[config.mk]
export PLATFORM = asap7
export DESIGN_NAME = mul_share_ctrl_flat
export DESIGN_NICKNAME = d
export VERILOG_FILES = /design/src/rtl/mul_share_ctrl_pkg.sv /design/src/rtl/mul_share_ctrl_if.sv /design/src/rtl/mul_share_ctrl_rr_arbiter.sv /design/src/rtl/mul_share_ctrl.sv /design/src/flat_wrapper.sv
export SDC_FILE = /design/constraint.sdc
export NUM_CORES = 1
export LEC_CHECK = 0
export BUFFER_PORTS_ARGS = -buffer_cell BUFx2_ASAP7_75t_R
export CORE_ASPECT_RATIO = 1.25
export CORE_MARGIN = 2
export CORE_UTILIZATION = 55
export CORNER = BC
export DETAILED_ROUTE_END_ITERATION = 8
export HOLD_SLACK_MARGIN = 5.0
export PLACE_DENSITY_LB_ADDON = 0.15
export SLEW_MARGIN = 20
export SYNTH_ARGS = -nofsm -noshare
export SYNTH_HDL_FRONTEND = slang
export SYNTH_HIERARCHICAL = 1
export SYNTH_MINIMUM_KEEP_SIZE = 0
export SYNTH_SLANG_ARGS = --single-unit
[constraint.sdc]
# times in ps, capacitances in fF
create_clock -name clk -period 540 [get_ports clk]
set_input_delay 135 -clock clk [delete_from_list [all_inputs] [get_ports clk]]
set_output_delay 135 -clock clk [all_outputs]
set_load 2 [all_outputs]
[src/rtl/mul_share_ctrl_pkg.sv]
// Shared types and defaults for the shared-multiplier sequencing controller.
package mul_share_pkg;

    typedef enum logic [1:0] {
        IDLE  = 2'd0,
        ISSUE = 2'd1,
        WAIT  = 2'd2,
        RESP  = 2'd3
    } state_e;

    localparam int DATA_WIDTH_DEF   = 8;
    localparam int RESULT_WIDTH_DEF = 16;
    localparam int NUM_REQ_DEF      = 4;
    localparam int TIMEOUT_DEF      = 64;

    // (base + off) mod n, for base < n and off <= n.
    function automatic int wrap_add(input int base, input int off, input int n);
        int s;
        s = base + off;
        return (s >= n) ? s - n : s;
    endfunction

endpackage

[src/rtl/mul_share_ctrl_if.sv]
// Requester, response and multiplier handshake signals of the shared-multiplier controller.
interface mul_share_ctrl_if
    import mul_share_pkg::*;
#(
    parameter int DATA_WIDTH   = DATA_WIDTH_DEF,
    parameter int RESULT_WIDTH = RESULT_WIDTH_DEF,
    parameter int NUM_REQ      = NUM_REQ_DEF
);
    localparam int ID_W = $clog2(NUM_REQ);

    logic [NUM_REQ-1:0]            req_valid;
    logic [NUM_REQ-1:0]            req_ready;
    logic [NUM_REQ*DATA_WIDTH-1:0] req_a;
    logic [NUM_REQ*DATA_WIDTH-1:0] req_b;

    logic                    resp_valid;
    logic                    resp_ready;
    logic [ID_W-1:0]         resp_id;
    logic [RESULT_WIDTH-1:0] resp_out;
    logic                    resp_err;

    logic [DATA_WIDTH-1:0]   mul_a;
    logic [DATA_WIDTH-1:0]   mul_b;
    logic                    mul_valid;
    logic                    mul_ready;
    logic                    mul_done;
    logic [RESULT_WIDTH-1:0] mul_out;

    logic                    busy;

    modport master (
        input  req_valid, req_a, req_b, resp_ready, mul_ready, mul_done, mul_out,
        output req_ready, resp_valid, resp_id, resp_out, resp_err,
               mul_a, mul_b, mul_valid, busy
    );

    modport slave (
        output req_valid, req_a, req_b, resp_ready, mul_ready, mul_done, mul_out,
        input  req_ready, resp_valid, resp_id, resp_out, resp_err,
               mul_a, mul_b, mul_valid, busy
    );

    modport dut_hs_mp (
        input  mul_a, mul_b, mul_valid,
        output mul_ready, mul_done, mul_out
    );

endinterface

[src/rtl/mul_share_ctrl_rr_arbiter.sv]
// Combinational round-robin arbiter: grants the first request at or after ptr, with wrap.
module rr_arbiter
    import mul_share_pkg::*;
#(
    parameter  int NUM_REQ = NUM_REQ_DEF,
    localparam int ID_W    = $clog2(NUM_REQ)
) (
    input  logic [NUM_REQ-1:0] req,
    input  logic [ID_W-1:0]    ptr,
    output logic [NUM_REQ-1:0] grant,
    output logic [ID_W-1:0]    grant_id,
    output logic               any
);

    logic            found;
    logic [ID_W-1:0] idx;

    always_comb begin
        grant    = '0;
        grant_id = '0;
        found    = 1'b0;
        idx      = '0;
        for (int i = 0; i < NUM_REQ; i++) begin
            idx = ID_W'(wrap_add(int'(ptr), i, NUM_REQ));
            if (!found && req[idx]) begin
                found       = 1'b1;
                grant[idx]  = 1'b1;
                grant_id    = idx;
            end
        end
    end

    assign any = |req;

endmodule

[src/rtl/mul_share_ctrl.sv]
// Shares one multi-cycle multiplier between NUM_REQ requesters, with a watchdog on the multiplier.
//   state | meaning
//   IDLE  | waiting for a request; grant + capture operands
//   ISSUE | mul_valid high until the multiplier accepts
//   WAIT  | waiting for mul_done (or watchdog expiry)
//   RESP  | response held until resp_ready
module mul_share_ctrl
    import mul_share_pkg::*;
#(
    parameter int DATA_WIDTH   = DATA_WIDTH_DEF,
    parameter int RESULT_WIDTH = RESULT_WIDTH_DEF,
    parameter int NUM_REQ      = NUM_REQ_DEF,
    parameter int TIMEOUT      = TIMEOUT_DEF
) (
    input logic              clk,
    input logic              rst_n,
    mul_share_ctrl_if.master bus
);

    localparam int ID_W  = $clog2(NUM_REQ);
    localparam int TMR_W = $clog2(TIMEOUT);

    state_e                  state_q, state_d;
    logic [NUM_REQ-1:0]      grant;
    logic [ID_W-1:0]         grant_id;
    logic                    any_req;
    logic                    timeout;

    logic [DATA_WIDTH-1:0]   op_a [NUM_REQ];
    logic [DATA_WIDTH-1:0]   op_b [NUM_REQ];

    logic [DATA_WIDTH-1:0]   mul_a_q, mul_a_d;
    logic [DATA_WIDTH-1:0]   mul_b_q, mul_b_d;
    logic                    mul_valid_q, mul_valid_d;
    logic [ID_W-1:0]         id_q, id_d;
    logic [ID_W-1:0]         rr_ptr_q, rr_ptr_d;
    logic [TMR_W-1:0]        timer_q, timer_d;
    logic                    resp_valid_q, resp_valid_d;
    logic [ID_W-1:0]         resp_id_q, resp_id_d;
    logic [RESULT_WIDTH-1:0] resp_out_q, resp_out_d;
    logic                    resp_err_q, resp_err_d;

    for (genvar i = 0; i < NUM_REQ; i++) begin : g_unpack
        assign op_a[i] = bus.req_a[i*DATA_WIDTH +: DATA_WIDTH];
        assign op_b[i] = bus.req_b[i*DATA_WIDTH +: DATA_WIDTH];
    end

    rr_arbiter #(.NUM_REQ(NUM_REQ)) u_arb (
        .req      (bus.req_valid),
        .ptr      (rr_ptr_q),
        .grant    (grant),
        .grant_id (grant_id),
        .any      (any_req)
    );

    assign timeout = (timer_q == TMR_W'(TIMEOUT - 1));

    always_ff @(posedge clk or negedge rst_n) begin
        if (!rst_n) state_q <= IDLE;
        else        state_q <= state_d;
    end

    always_comb begin
        state_d = state_q;
        case (state_q)
            IDLE:    if (any_req) state_d = ISSUE;
            ISSUE:   if (timeout) state_d = RESP;
                     else if (mul_valid_q && bus.mul_ready) state_d = WAIT;
            WAIT:    if (bus.mul_done || timeout) state_d = RESP;
            RESP:    if (bus.resp_ready) state_d = IDLE;
            default: state_d = IDLE;
        endcase
    end

    always_comb begin
        mul_a_d      = mul_a_q;
        mul_b_d      = mul_b_q;
        mul_valid_d  = mul_valid_q;
        id_d         = id_q;
        rr_ptr_d     = rr_ptr_q;
        timer_d      = timer_q;
        resp_valid_d = resp_valid_q;
        resp_id_d    = resp_id_q;
        resp_out_d   = resp_out_q;
        resp_err_d   = resp_err_q;
        case (state_q)
            IDLE: begin
                if (any_req) begin
                    mul_a_d     = op_a[grant_id];
                    mul_b_d     = op_b[grant_id];
                    id_d        = grant_id;
                    timer_d     = '0;
                    mul_valid_d = 1'b1;
                end
            end
            ISSUE, WAIT: begin
                timer_d = timer_q + TMR_W'(1);
                // A done pulse in the same cycle as expiry still returns the real product.
                if (state_q == WAIT && bus.mul_done) begin
                    resp_valid_d = 1'b1;
                    resp_id_d    = id_q;
                    resp_out_d   = bus.mul_out;
                    resp_err_d   = 1'b0;
                end else if (timeout) begin
                    mul_valid_d  = 1'b0;
                    resp_valid_d = 1'b1;
                    resp_id_d    = id_q;
                    resp_out_d   = '0;
                    resp_err_d   = 1'b1;
                end else if (state_q == ISSUE && bus.mul_ready) begin
                    mul_valid_d = 1'b0;
                end
            end
            RESP: begin
                if (bus.resp_ready) begin
                    resp_valid_d = 1'b0;
                    rr_ptr_d     = ID_W'(wrap_add(int'(id_q), 1, NUM_REQ));
                end
            end
            default: ;
        endcase
    end

    always_ff @(posedge clk or negedge rst_n) begin
        if (!rst_n) begin
            mul_a_q      <= '0;
            mul_b_q      <= '0;
            mul_valid_q  <= 1'b0;
            id_q         <= '0;
            rr_ptr_q     <= '0;
            timer_q      <= '0;
            resp_valid_q <= 1'b0;
            resp_id_q    <= '0;
            resp_out_q   <= '0;
            resp_err_q   <= 1'b0;
        end else begin
            mul_a_q      <= mul_a_d;
            mul_b_q      <= mul_b_d;
            mul_valid_q  <= mul_valid_d;
            id_q         <= id_d;
            rr_ptr_q     <= rr_ptr_d;
            timer_q      <= timer_d;
            resp_valid_q <= resp_valid_d;
            resp_id_q    <= resp_id_d;
            resp_out_q   <= resp_out_d;
            resp_err_q   <= resp_err_d;
        end
    end

    assign bus.req_ready  = (state_q == IDLE) ? grant : '0;
    assign bus.busy       = (state_q != IDLE);
    assign bus.mul_a      = mul_a_q;
    assign bus.mul_b      = mul_b_q;
    assign bus.mul_valid  = mul_valid_q;
    assign bus.resp_valid = resp_valid_q;
    assign bus.resp_id    = resp_id_q;
    assign bus.resp_out   = resp_out_q;
    assign bus.resp_err   = resp_err_q;

endmodule

[src/flat_wrapper.sv]
// flat-port wrapper written by rule: the top's interface ports become plain ports
module mul_share_ctrl_flat import mul_share_pkg::*;
#(
    parameter int DATA_WIDTH   = DATA_WIDTH_DEF,
    parameter int RESULT_WIDTH = RESULT_WIDTH_DEF,
    parameter int NUM_REQ      = NUM_REQ_DEF,
    parameter int TIMEOUT      = TIMEOUT_DEF
)
  (clk, rst_n, bus_req_valid, bus_req_a, bus_req_b, bus_resp_ready, bus_mul_ready, bus_mul_done, bus_mul_out, bus_req_ready, bus_resp_valid, bus_resp_id, bus_resp_out, bus_resp_err, bus_mul_a, bus_mul_b, bus_mul_valid, bus_busy);
  mul_share_ctrl_if #(.DATA_WIDTH(DATA_WIDTH), .RESULT_WIDTH(RESULT_WIDTH), .NUM_REQ(NUM_REQ)) bus_i ();
  input logic clk;
  input logic rst_n;
  input wire logic [$bits(bus_i.req_valid)-1:0] bus_req_valid;
  input wire logic [$bits(bus_i.req_a)-1:0] bus_req_a;
  input wire logic [$bits(bus_i.req_b)-1:0] bus_req_b;
  input wire logic [$bits(bus_i.resp_ready)-1:0] bus_resp_ready;
  input wire logic [$bits(bus_i.mul_ready)-1:0] bus_mul_ready;
  input wire logic [$bits(bus_i.mul_done)-1:0] bus_mul_done;
  input wire logic [$bits(bus_i.mul_out)-1:0] bus_mul_out;
  output wire logic [$bits(bus_i.req_ready)-1:0] bus_req_ready;
  output wire logic [$bits(bus_i.resp_valid)-1:0] bus_resp_valid;
  output wire logic [$bits(bus_i.resp_id)-1:0] bus_resp_id;
  output wire logic [$bits(bus_i.resp_out)-1:0] bus_resp_out;
  output wire logic [$bits(bus_i.resp_err)-1:0] bus_resp_err;
  output wire logic [$bits(bus_i.mul_a)-1:0] bus_mul_a;
  output wire logic [$bits(bus_i.mul_b)-1:0] bus_mul_b;
  output wire logic [$bits(bus_i.mul_valid)-1:0] bus_mul_valid;
  output wire logic [$bits(bus_i.busy)-1:0] bus_busy;
  assign bus_i.req_valid = bus_req_valid;
  assign bus_i.req_a = bus_req_a;
  assign bus_i.req_b = bus_req_b;
  assign bus_i.resp_ready = bus_resp_ready;
  assign bus_i.mul_ready = bus_mul_ready;
  assign bus_i.mul_done = bus_mul_done;
  assign bus_i.mul_out = bus_mul_out;
  assign bus_req_ready = bus_i.req_ready;
  assign bus_resp_valid = bus_i.resp_valid;
  assign bus_resp_id = bus_i.resp_id;
  assign bus_resp_out = bus_i.resp_out;
  assign bus_resp_err = bus_i.resp_err;
  assign bus_mul_a = bus_i.mul_a;
  assign bus_mul_b = bus_i.mul_b;
  assign bus_mul_valid = bus_i.mul_valid;
  assign bus_busy = bus_i.busy;
  mul_share_ctrl #(.DATA_WIDTH(DATA_WIDTH), .RESULT_WIDTH(RESULT_WIDTH), .NUM_REQ(NUM_REQ), .TIMEOUT(TIMEOUT)) u_core (.clk(clk), .rst_n(rst_n), .bus(bus_i));
endmodule
==> flow_summary.toml, run 1 <==
[cells_and_area]
diodes = 0
final_common_cell = "BUFx2"
final_nets = 618
final_cell_mix = "BUFx2, INVx1, DFFASRHQNx1, TIEHIx1, NAND2x1"
layout-drive-gt1-share_pct = 37.9
syn2layout_area_growth_pct = 27.8
nFillCells = 454

[detailed_routing]
drc = 0
drt_iter0_markers = 173
final_antenna_net_count = 0
first_pass_iters = 4
num_vias = 3753
wl_um = 1080
route.detailed.wl_per_inst_um = 1.80
routed_via_density = 6.23

[worst_setup_path]
critPathKind = "primary input to primary output"
worstPathCellList = "BUFx2 > INVx1 > AO21x1 > AO22x1 > AND2x2 > AND3x1 > BUFx2"
cp_common_cell = "BUFx2"
cp.arrival_ps = 248
cp.required_ps = 405
cpPeakStageDelay_ps = 18
critical-path-top-delay-family = "buffers and inverters"
startpoint_type = "primary input"
reg2reg_depth = 9
crit_cells = 7
critPathSlowestCell = "INVx1"
end_kind = "primary output"
cp_max_fo = 6
cp_num_buf_inv = 3

[synthesis]
synth_area_um2 = 45.3
synth_top_area_cell = "DFFASRHQNx1"
synth.top_cell.area_share_pct = 41.0
syn_inst = 366
synth_area_leaders = "DFFASRHQNx1, OA211x2, INVx1"
seq_area_frac_synth_pct = 41.0
syn_avg_cell_area_um2 = 0.124
ys_seq_elements = 49
yosysWarnings = 34
ys_types = 27

[sta]
hold-worst-slack_ps = 38.0
fin_ws_ps = 157
max_freq_mhz = 2610
fin_crit_ps = 383
setup_viol = 0
clock_skew_ps = 3.98
tightest_slew_ps = 167
slew_headroom_pct = 47.9
finalCritPeriodShare_pct = 70.9
rsz0062_at_grt = "no"
fin_tns_setup_ps = 0
hold_viol_final = 0
report.final.slew_viol_count = 0

[placed_design]
dp_slack_ps = 151
port_buffers = 130
gp_congestion = 0.546
dp.final_hpwl_um = 876

[pwr]
combPwrFrac_pct = 56.7
p_leak_nw = 26.9
power_frac_seq_pct = 34.1
power.density_nw_per_um2 = 14500
intPower_w = 0.000497
power_switching_w = 0.000344
p_sw_share_pct = 40.9
worst_ir_drop_vdd_uv = 3270
clockPowerShare_pct = 9.1

[hold_path]
hold_path.class = "flop to flop"
hold_path_depth = 1

[floorplanning]
core_area_um2 = 78.2
die_y_um = 14.1
design.die.area_um2 = 171
rows = 36
die_w_um = 12.1
io_pins = 131
start_util_pct = 57.9

[clock_tree]
htree_levels = 2
cts_resized = 0
holdBufCountCts = 0
cts_max_path_buffers = 2
ctsRootBufferMaster = "BUFx2"
cts_post_setup_buffers_inserted = 0
worstSkewPairLatency_ps = 43
clk_pin_slew_worst_paths_ps = 35
cts_tree = "done"
numClockSinks = 49
cts_made_buffers = 5

[global_routing]
grt_overflow = 0
grt_max_degree = 66
grt_usage_pct = 7.52
grt_pass1_vias = 3483
grt_first_pass_wirelength_um = 1700

[flow_run]
cap_viol_max_count = 0

[run_status]
outcome = "complete, no violations"
logic make-up after synthesis:
| group | synth area share [%] |
|---|---|
| other cells | 0.0966 |
| buf+inv | 13.2 |
| compound gates | 26.3 |
| xor+xnor | 1.42 |
| simple gates | 18.0 |
| flops | 41.0 |
metal layers:
layer	wire (um)	vias up	GRT usage, %
M7	0	-	0
M6	0	0	0
M5	79	2	3.36
M4	169	71	5.35
M3	493	285	14.3
M2	339	1913	14.1
M1	-	1482	-
stage by stage:
stage / utilization (%) / instance area (um^2) / instances / total power (W)
5_1_grt: 74.0 / 57.9 / 602 / 0.000874
3_5_place_dp: 73.0 / 57.1 / 594 / 0.000773
4_1_cts: 74.0 / 57.9 / 602 / 0.000846
2_1_floorplan: - / 47.4 / 414 / 0.000676
6_report: 74.0 / 57.9 / 602 / 0.000842
3_3_place_gp: 73.0 / 57.1 / 594 / 0.000765
cells in the mapped netlist:
| master | instances |
|---|---|
| AO21x2 | 1 |
| INVx4 | 1 |
| NAND2x1 | 41 |
| INVx1 | 88 |
| OR3x1 | 21 |
| BUFx2 | 19 |
| AO32x1 | 17 |
| AO221x1 | 1 |
| XOR2x2 | 2 |
| INVx2 | 1 |
| NOR2x1 | 8 |
| OA211x2 | 37 |
| AO21x1 | 17 |
| AND4x2 | 1 |
| AO22x1 | 2 |
| AND2x2 | 6 |
| BUFx6f | 4 |
| AOI21x1 | 4 |
| TIEHIx1 | 1 |
| XNOR2x2 | 2 |
| OR4x1 | 1 |
| OR3x2 | 2 |
| OA21x2 | 8 |
| OR4x2 | 1 |
| AND3x1 | 11 |
| DFFASRHQNx1 | 49 |
| OAI21x1 | 20 |
final cells by class:
type | count | area (um^2) | area share (%)
Clock buffer | 6 | 0.598 | 1.03
Clock inverter | 2 | 0.204 | 0.353
Inverter | 90 | 3.99 | 6.90
Multi-Input combinational cell | 203 | 20.7 | 35.8
Sequential cell | 49 | 18.6 | 32.1
Tap cell | 72 | 2.10 | 3.63
Tie cell | 49 | 2.14 | 3.70
Timing Repair Buffer | 131 | 9.56 | 16.5
sequential cells by signal (all words and copies together), names as in the netlist:
register	count
u_core/id_q	2
u_core/bus.resp_out	16
u_core/bus.mul_a	8
u_core/bus.mul_valid	1
u_core/rr_ptr_q	2
u_core/bus.resp_err	1
u_core/state_q	2
u_core/bus.mul_b	8
u_core/bus.resp_id	2
u_core/timer_q	6
u_core/bus.resp_valid	1
path summary, 6_finish.rpt:
check                                 startpoint                     end  slack, ps
hold reg to reg            u_core/bus.resp_valid   u_core/bus.resp_valid         38
hold / removal             u_core/bus.resp_valid   u_core/bus.resp_valid         38
max in group asynchronous                  rst_n  u_core/bus.resp_out[7]        387
min in group asynchronous                  rst_n       u_core/timer_q[2]        113
setup reg to reg              u_core/rr_ptr_q[0]     u_core/bus.mul_b[5]        225
setup / recovery                bus_req_valid[3]        bus_req_ready[0]        157
power groups by stage:
stage | logic, W | clock network, W | registers (W)
3_3_place_gp | 0.000474 | 0 | 0.000291
4_1_cts | 0.000481 | 0.0000768 | 0.000288
2_1_floorplan | 0.000402 | 0 | 0.000273
6_report | 0.000478 | 0.0000768 | 0.000287
3_5_place_dp | 0.000481 | 0 | 0.000292
5_1_grt | 0.000502 | 0.0000799 | 0.000292
(Power assumes the default switching activity.)
==> run 2: changes to the inputs <==
--- a/config.mk
+++ b/config.mk
@@ -8,7 +8,7 @@
 export BUFFER_PORTS_ARGS = -buffer_cell BUFx2_ASAP7_75t_R
 export CORE_ASPECT_RATIO = 1.25
 export CORE_MARGIN = 2
-export CORE_UTILIZATION = 55
+export CORE_UTILIZATION = 46
 export CORNER = BC
 export DETAILED_ROUTE_END_ITERATION = 8
 export HOLD_SLACK_MARGIN = 5.0
==> constraint.sdc (replaced) <==
# times in ps, capacitances in fF
create_clock -name clk -period 330 [get_ports clk]
set_input_delay 82.5 -clock clk [delete_from_list [all_inputs] [get_ports clk]]
set_output_delay 82.5 -clock clk [all_outputs]
set_load 2 [all_outputs]
==> run 2 against run 1 <==
Compared with the run above: utilization decreased by 12 points; non-clock buffer count increased by 5; via count decreased by 0.53%; critical endpoint is now bus_req_ready[1]; largest power group unchanged.
==> flow_summary.toml, run 2 (synthesized netlist as in run 1, its figures left out) <==
[detailed_routing]
wl_um = 1080
routed_via_density = 6.07
num_vias = 3733
first_pass_iters = 3
route.detailed.wl_per_inst_um = 1.75
wl_m2_um = 352
top_layer_used = "M5"
drc = 0
wl_m4_um = 184
final_antenna_net_count = 0
m3_length_um = 473
drt_iter0_markers = 83

[sta]
tightest_slew_ps = 176
clock_skew_ps = 3.01
slew_headroom_pct = 45.0
max_freq_mhz = 3400
setup_viol = 0
fin_tns_setup_ps = 0
report.final.slew_viol_count = 0
fin_crit_ps = 294
hold_viol_final = 0
rsz0062_at_grt = "no"
finalCritPeriodShare_pct = 89.0

[placed_design]
gp_congestion = 0.542
dp.final_hpwl_um = 878
port_buffers = 130
placed_cells = 607

[clock_tree]
clk_pin_slew_worst_paths_ps = 20
numClockSinks = 49
cts_made_buffers = 5
holdBufCountCts = 0
ctsRootBufferMaster = "BUFx4"
worstSkewPairLatency_ps = 43
htree_levels = 2
cts_max_path_buffers = 2
cts_resized = 0
cts_post_setup_buffers_inserted = 0
cts_tree = "done"

[floorplanning]
io_pins = 131
core_area_um2 = 95.1
rows = 40
die_y_um = 15.1
design.die.area_um2 = 194
die_w_um = 12.9
start_util_pct = 47.6

[pwr]
power.density_nw_per_um2 = 23500
p_leak_nw = 27.3
worst_ir_drop_vdd_uv = 7000

[worst_setup_path]
end_kind = "primary output"
cp.arrival_ps = 211
critPathKind = "flop to primary output"
startpoint_type = "flop"
cp.required_ps = 248
r2r_slack_ps = 66
critPathSlowestCell = "DFFASRHQNx1"
cp_common_cell = "INVx1"
cp_max_fo = 6
cpPeakStageDelay_ps = 48
reg2reg_depth = 9
worstPathCellList = "INVx1 > INVx2 > AO21x1 > AO221x1 > INVx1 > AND3x1 > BUFx2"

[flow_run]
cap_viol_max_count = 0

[global_routing]
grt_usage_pct = 6.55
grt_first_pass_wirelength_um = 1670
grt_pass1_vias = 3368
grt_max_degree = 50
grt_overflow = 0

[run_status]
outcome = "complete, no violations"

[hold_path]
hold_path_depth = 1
hold_path.class = "flop to flop"

[cells_and_area]
syn2layout_area_growth_pct = 29.3
diodes = 0
final_nets = 623
layout-drive-gt1-share_pct = 38.5
largest_register_ffs = 16
final_cell_mix = "BUFx2, INVx1, DFFASRHQNx1, TIEHIx1, NAND2x1"
final_common_cell = "BUFx2"
final_cells = 615
[run 2: cell count changes in the layout (fill, tap and decap cells not counted)]
cell / delta
BUFx4: +5
BUFx2: -4
BUFx3: +4
BUFx12: -1
BUFx6f: +1
INVx3: +1
INVx5: -1
[run 2: final cells by class]
class                   instances  area, um^2
fillers                       581        36.5
multi-input cells             203        20.7
flip-flops and latches         49        18.6
repair buffers                136        10.1
inverters                      90        3.99
well taps                      80        2.33
tie cells                      49        2.14
clock buffers                   6       0.583
clock inverters                 2       0.175
[run 2: routing by layer]
metal  GRT usage [%]  vias to the layer above
M1                 -                     1492
M2              12.4                     1942
M3              12.0                      239
M4              5.43                       60
M5              2.76                        0
M6                 0                        0
M7                 0                        -
[run 2: per-stage QoR]
| stage | hold slack (ps) | instance area (um^2) | total power, W | util (%) | setup slack, ps |
|---|---|---|---|---|---|
| after floorplan | 36.9 | 47.4 | 0.00111 | - | 52.5 |
| after global placement | 38.0 | 57.8 | 0.00126 | 60.8 | 44.7 |
| after detailed placement | 37.9 | 57.8 | 0.00127 | 60.8 | 42.3 |
| after CTS | 38.3 | 58.6 | 0.00139 | 61.6 | 35.2 |
| after global routing | 39.0 | 58.6 | 0.00143 | 61.6 | 28.7 |
| final | 38.1 | 58.6 | 0.00138 | 61.6 | 36.3 |
[run 2: critical path: cells and delay by family, from the launching register on]
family,cells,cell delay [ps]
AO/OA/AOI/OAI,2,38
buffers and inverters,4,64
flip-flops,1,48
AND/OR/NAND/NOR,1,17
[run 2: final timing paths]
check                               startpoint                endpoint
max                         u_core/rr_ptr_q[0]        bus_req_ready[1]
min                        u_core/bus.mul_a[0]     u_core/bus.mul_a[0]
max reg2reg                 u_core/rr_ptr_q[0]     u_core/bus.mul_b[3]
min reg2reg                u_core/bus.mul_a[0]     u_core/bus.mul_a[0]
max in group asynchronous                rst_n  u_core/bus.resp_out[8]
min in group asynchronous                rst_n       u_core/timer_q[2]
[run 2: where the power goes]
group | switching [W] | internal, W
Combinational | 0.000401 | 0.000391
Clock | 0.0000750 | 0.0000447
Sequential | 0.0000851 | 0.000380
Total | 0.000561 | 0.000815
==> run 3: changes to the inputs <==
--- a/config.mk
+++ b/config.mk
@@ -13,6 +13,7 @@
 export DETAILED_ROUTE_END_ITERATION = 8
 export HOLD_SLACK_MARGIN = 5.0
 export PLACE_DENSITY_LB_ADDON = 0.15
+export RECOVER_POWER = 50
 export SLEW_MARGIN = 20
 export SYNTH_ARGS = -nofsm -noshare
 export SYNTH_HDL_FRONTEND = slang
==> run 3 against run 2 <==
Compared with the run above: setup slack stayed put; worst hold slack unchanged; flip-flop and latch count is the same; utilization barely moved; sequential power about the same; clock skew did not move; via count unchanged; final area barely moved.
==> flow_summary.toml, run 3 (synthesized netlist as in run 1, its figures left out) <==
[pwr]
combPwrFrac_pct = 57.5
p_sw_share_pct = 40.8
p_leak_nw = 27.2
power_frac_seq_pct = 33.8
power.density_nw_per_um2 = 23500
power_switching_w = 0.000561
clockPowerShare_pct = 8.7
worst_ir_drop_vdd_uv = 7000
intPower_w = 0.000815

[global_routing]
grt_usage_pct = 6.55
grt_overflow = 0
grt_max_degree = 50
grt_first_pass_wirelength_um = 1670
grt_pass1_vias = 3368

[placed_design]
placed_cells = 607
port_buffers = 130
dpl-instance-area_um2 = 57.8
dp_slack_ps = 42.3
gp_congestion = 0.542
dp.final_hpwl_um = 878

[sta]
fin_crit_ps = 294
hold_viol_final = 0
slew_headroom_pct = 45.0
report.final.slew_viol_count = 0
max_freq_mhz = 3400
setup_viol = 0
tightest_slew_ps = 176
rsz0062_at_grt = "no"
fin_ws_ps = 36.3
clock_skew_ps = 3.01
finalCritPeriodShare_pct = 89.0
fin_tns_setup_ps = 0

[cells_and_area]
diodes = 0
fin_util_pct = 61.6
regArea_um2 = 18.6
stdcell_area_um2 = 58.5
largest_register_ffs = 16
nFillCells = 583
final_common_cell = "BUFx2"
final_cell_mix = "BUFx2, INVx1, DFFASRHQNx1, TIEHIx1, NAND2x1"
layout-drive-gt1-share_pct = 38.1
syn2layout_area_growth_pct = 29.3
multi_input_area_um2 = 20.7
final_nets = 623
final_cells = 615

[clock_tree]
holdBufCountCts = 0
cts_made_buffers = 5
ctsRootBufferMaster = "BUFx4"
cts_resized = 0
cts_max_path_buffers = 2
cts_tree = "done"
clk_pin_slew_worst_paths_ps = 20
htree_levels = 2
cts_post_setup_buffers_inserted = 0
worstSkewPairLatency_ps = 43
numClockSinks = 49

[detailed_routing]
routed_via_density = 6.07
wl_m2_um = 352
drt_iter0_markers = 83
m3_length_um = 473
first_pass_iters = 3
wl_m4_um = 184
route.detailed.wl_per_inst_um = 1.75
final_antenna_net_count = 0
wl_um = 1080
drc = 0
num_vias = 3733

[floorplanning]
die_w_um = 12.9
core_area_um2 = 95.1
start_util_pct = 47.6
die_y_um = 15.1
io_pins = 131
design.die.area_um2 = 194
rows = 40

[worst_setup_path]
cpPeakStageDelay_ps = 48
startpoint_type = "flop"
cp.required_ps = 248
end_kind = "primary output"
cp.arrival_ps = 211
cp_common_cell = "INVx1"
critPathKind = "flop to primary output"
worstPathCellList = "INVx1 > INVx2 > AO21x1 > AO221x1 > INVx1 > AND3x1 > BUFx2"
critPathSlowestCell = "DFFASRHQNx1"
cp_max_fo = 6

[run_status]
outcome = "complete, no violations"

[hold_path]
hold_path.class = "flop to flop"

[flow_run]
cap_viol_max_count = 0
-- run 3: power by group through the flow --
stage	Sequential [W]	Combinational [W]	Clock, W
6_report	0.000465	0.000792	0.000120
5_1_grt	0.000472	0.000834	0.000128
2_1_floorplan	0.000447	0.000658	0
3_5_place_dp	0.000473	0.000799	0
3_3_place_gp	0.000471	0.000791	0
4_1_cts	0.000466	0.000800	0.000122
-- run 3: per-layer routing --
metal	global-route usage (%)	up-vias	share of wire (%)
M7	0	-	0
M6	0	0	0
M5	2.76	0	6.3
M4	5.43	60	17
M3	12.0	239	44
M2	12.4	1942	33
M1	-	1492	-
-- run 3: layout make-up --
| type | count | share of cell area [%] |
|---|---|---|
| multi-input cells | 203 | 35.3 |
| flip-flops and latches | 49 | 31.7 |
| repair buffers | 136 | 17.2 |
| inverters | 90 | 6.82 |
| well taps | 80 | 3.99 |
| tie cells | 49 | 3.66 |
| clock buffers | 6 | 0.996 |
| clock inverters | 2 | 0.299 |
-- run 3: per-stage QoR --
step                      hold slack (ps)  total power (W)
final                                38.1          0.00138
after global routing                 39.0          0.00143
after global placement               38.0          0.00126
after detailed placement             37.9          0.00127
after floorplan                      36.9          0.00111
after CTS                            38.3          0.00139
-- run 3: worst paths after layout --
check / from / endpoint / cells after the start / slack, ps
max: u_core/rr_ptr_q[0] / bus_req_ready[1] / 7 / 36
min: u_core/bus.mul_a[0] / u_core/bus.mul_a[0] / 1 / 38
max reg2reg: u_core/rr_ptr_q[0] / u_core/bus.mul_b[3] / 9 / 66
min reg2reg: u_core/bus.mul_a[0] / u_core/bus.mul_a[0] / 1 / 38
max in group asynchronous: rst_n / u_core/bus.resp_out[8] / 1 / 229
min in group asynchronous: rst_n / u_core/timer_q[2] / 1 / 59
-- run 3: worst max-delay path: cells and delay by family (launching register included) --
| family | cells | cell delay (ps) |
|---|---|---|
| AOI/OAI and AO/OA | 2 | 38 |
| and+or+nand+nor | 1 | 17 |
| buffers and inverters | 4 | 64 |
| DFF | 1 | 48 |
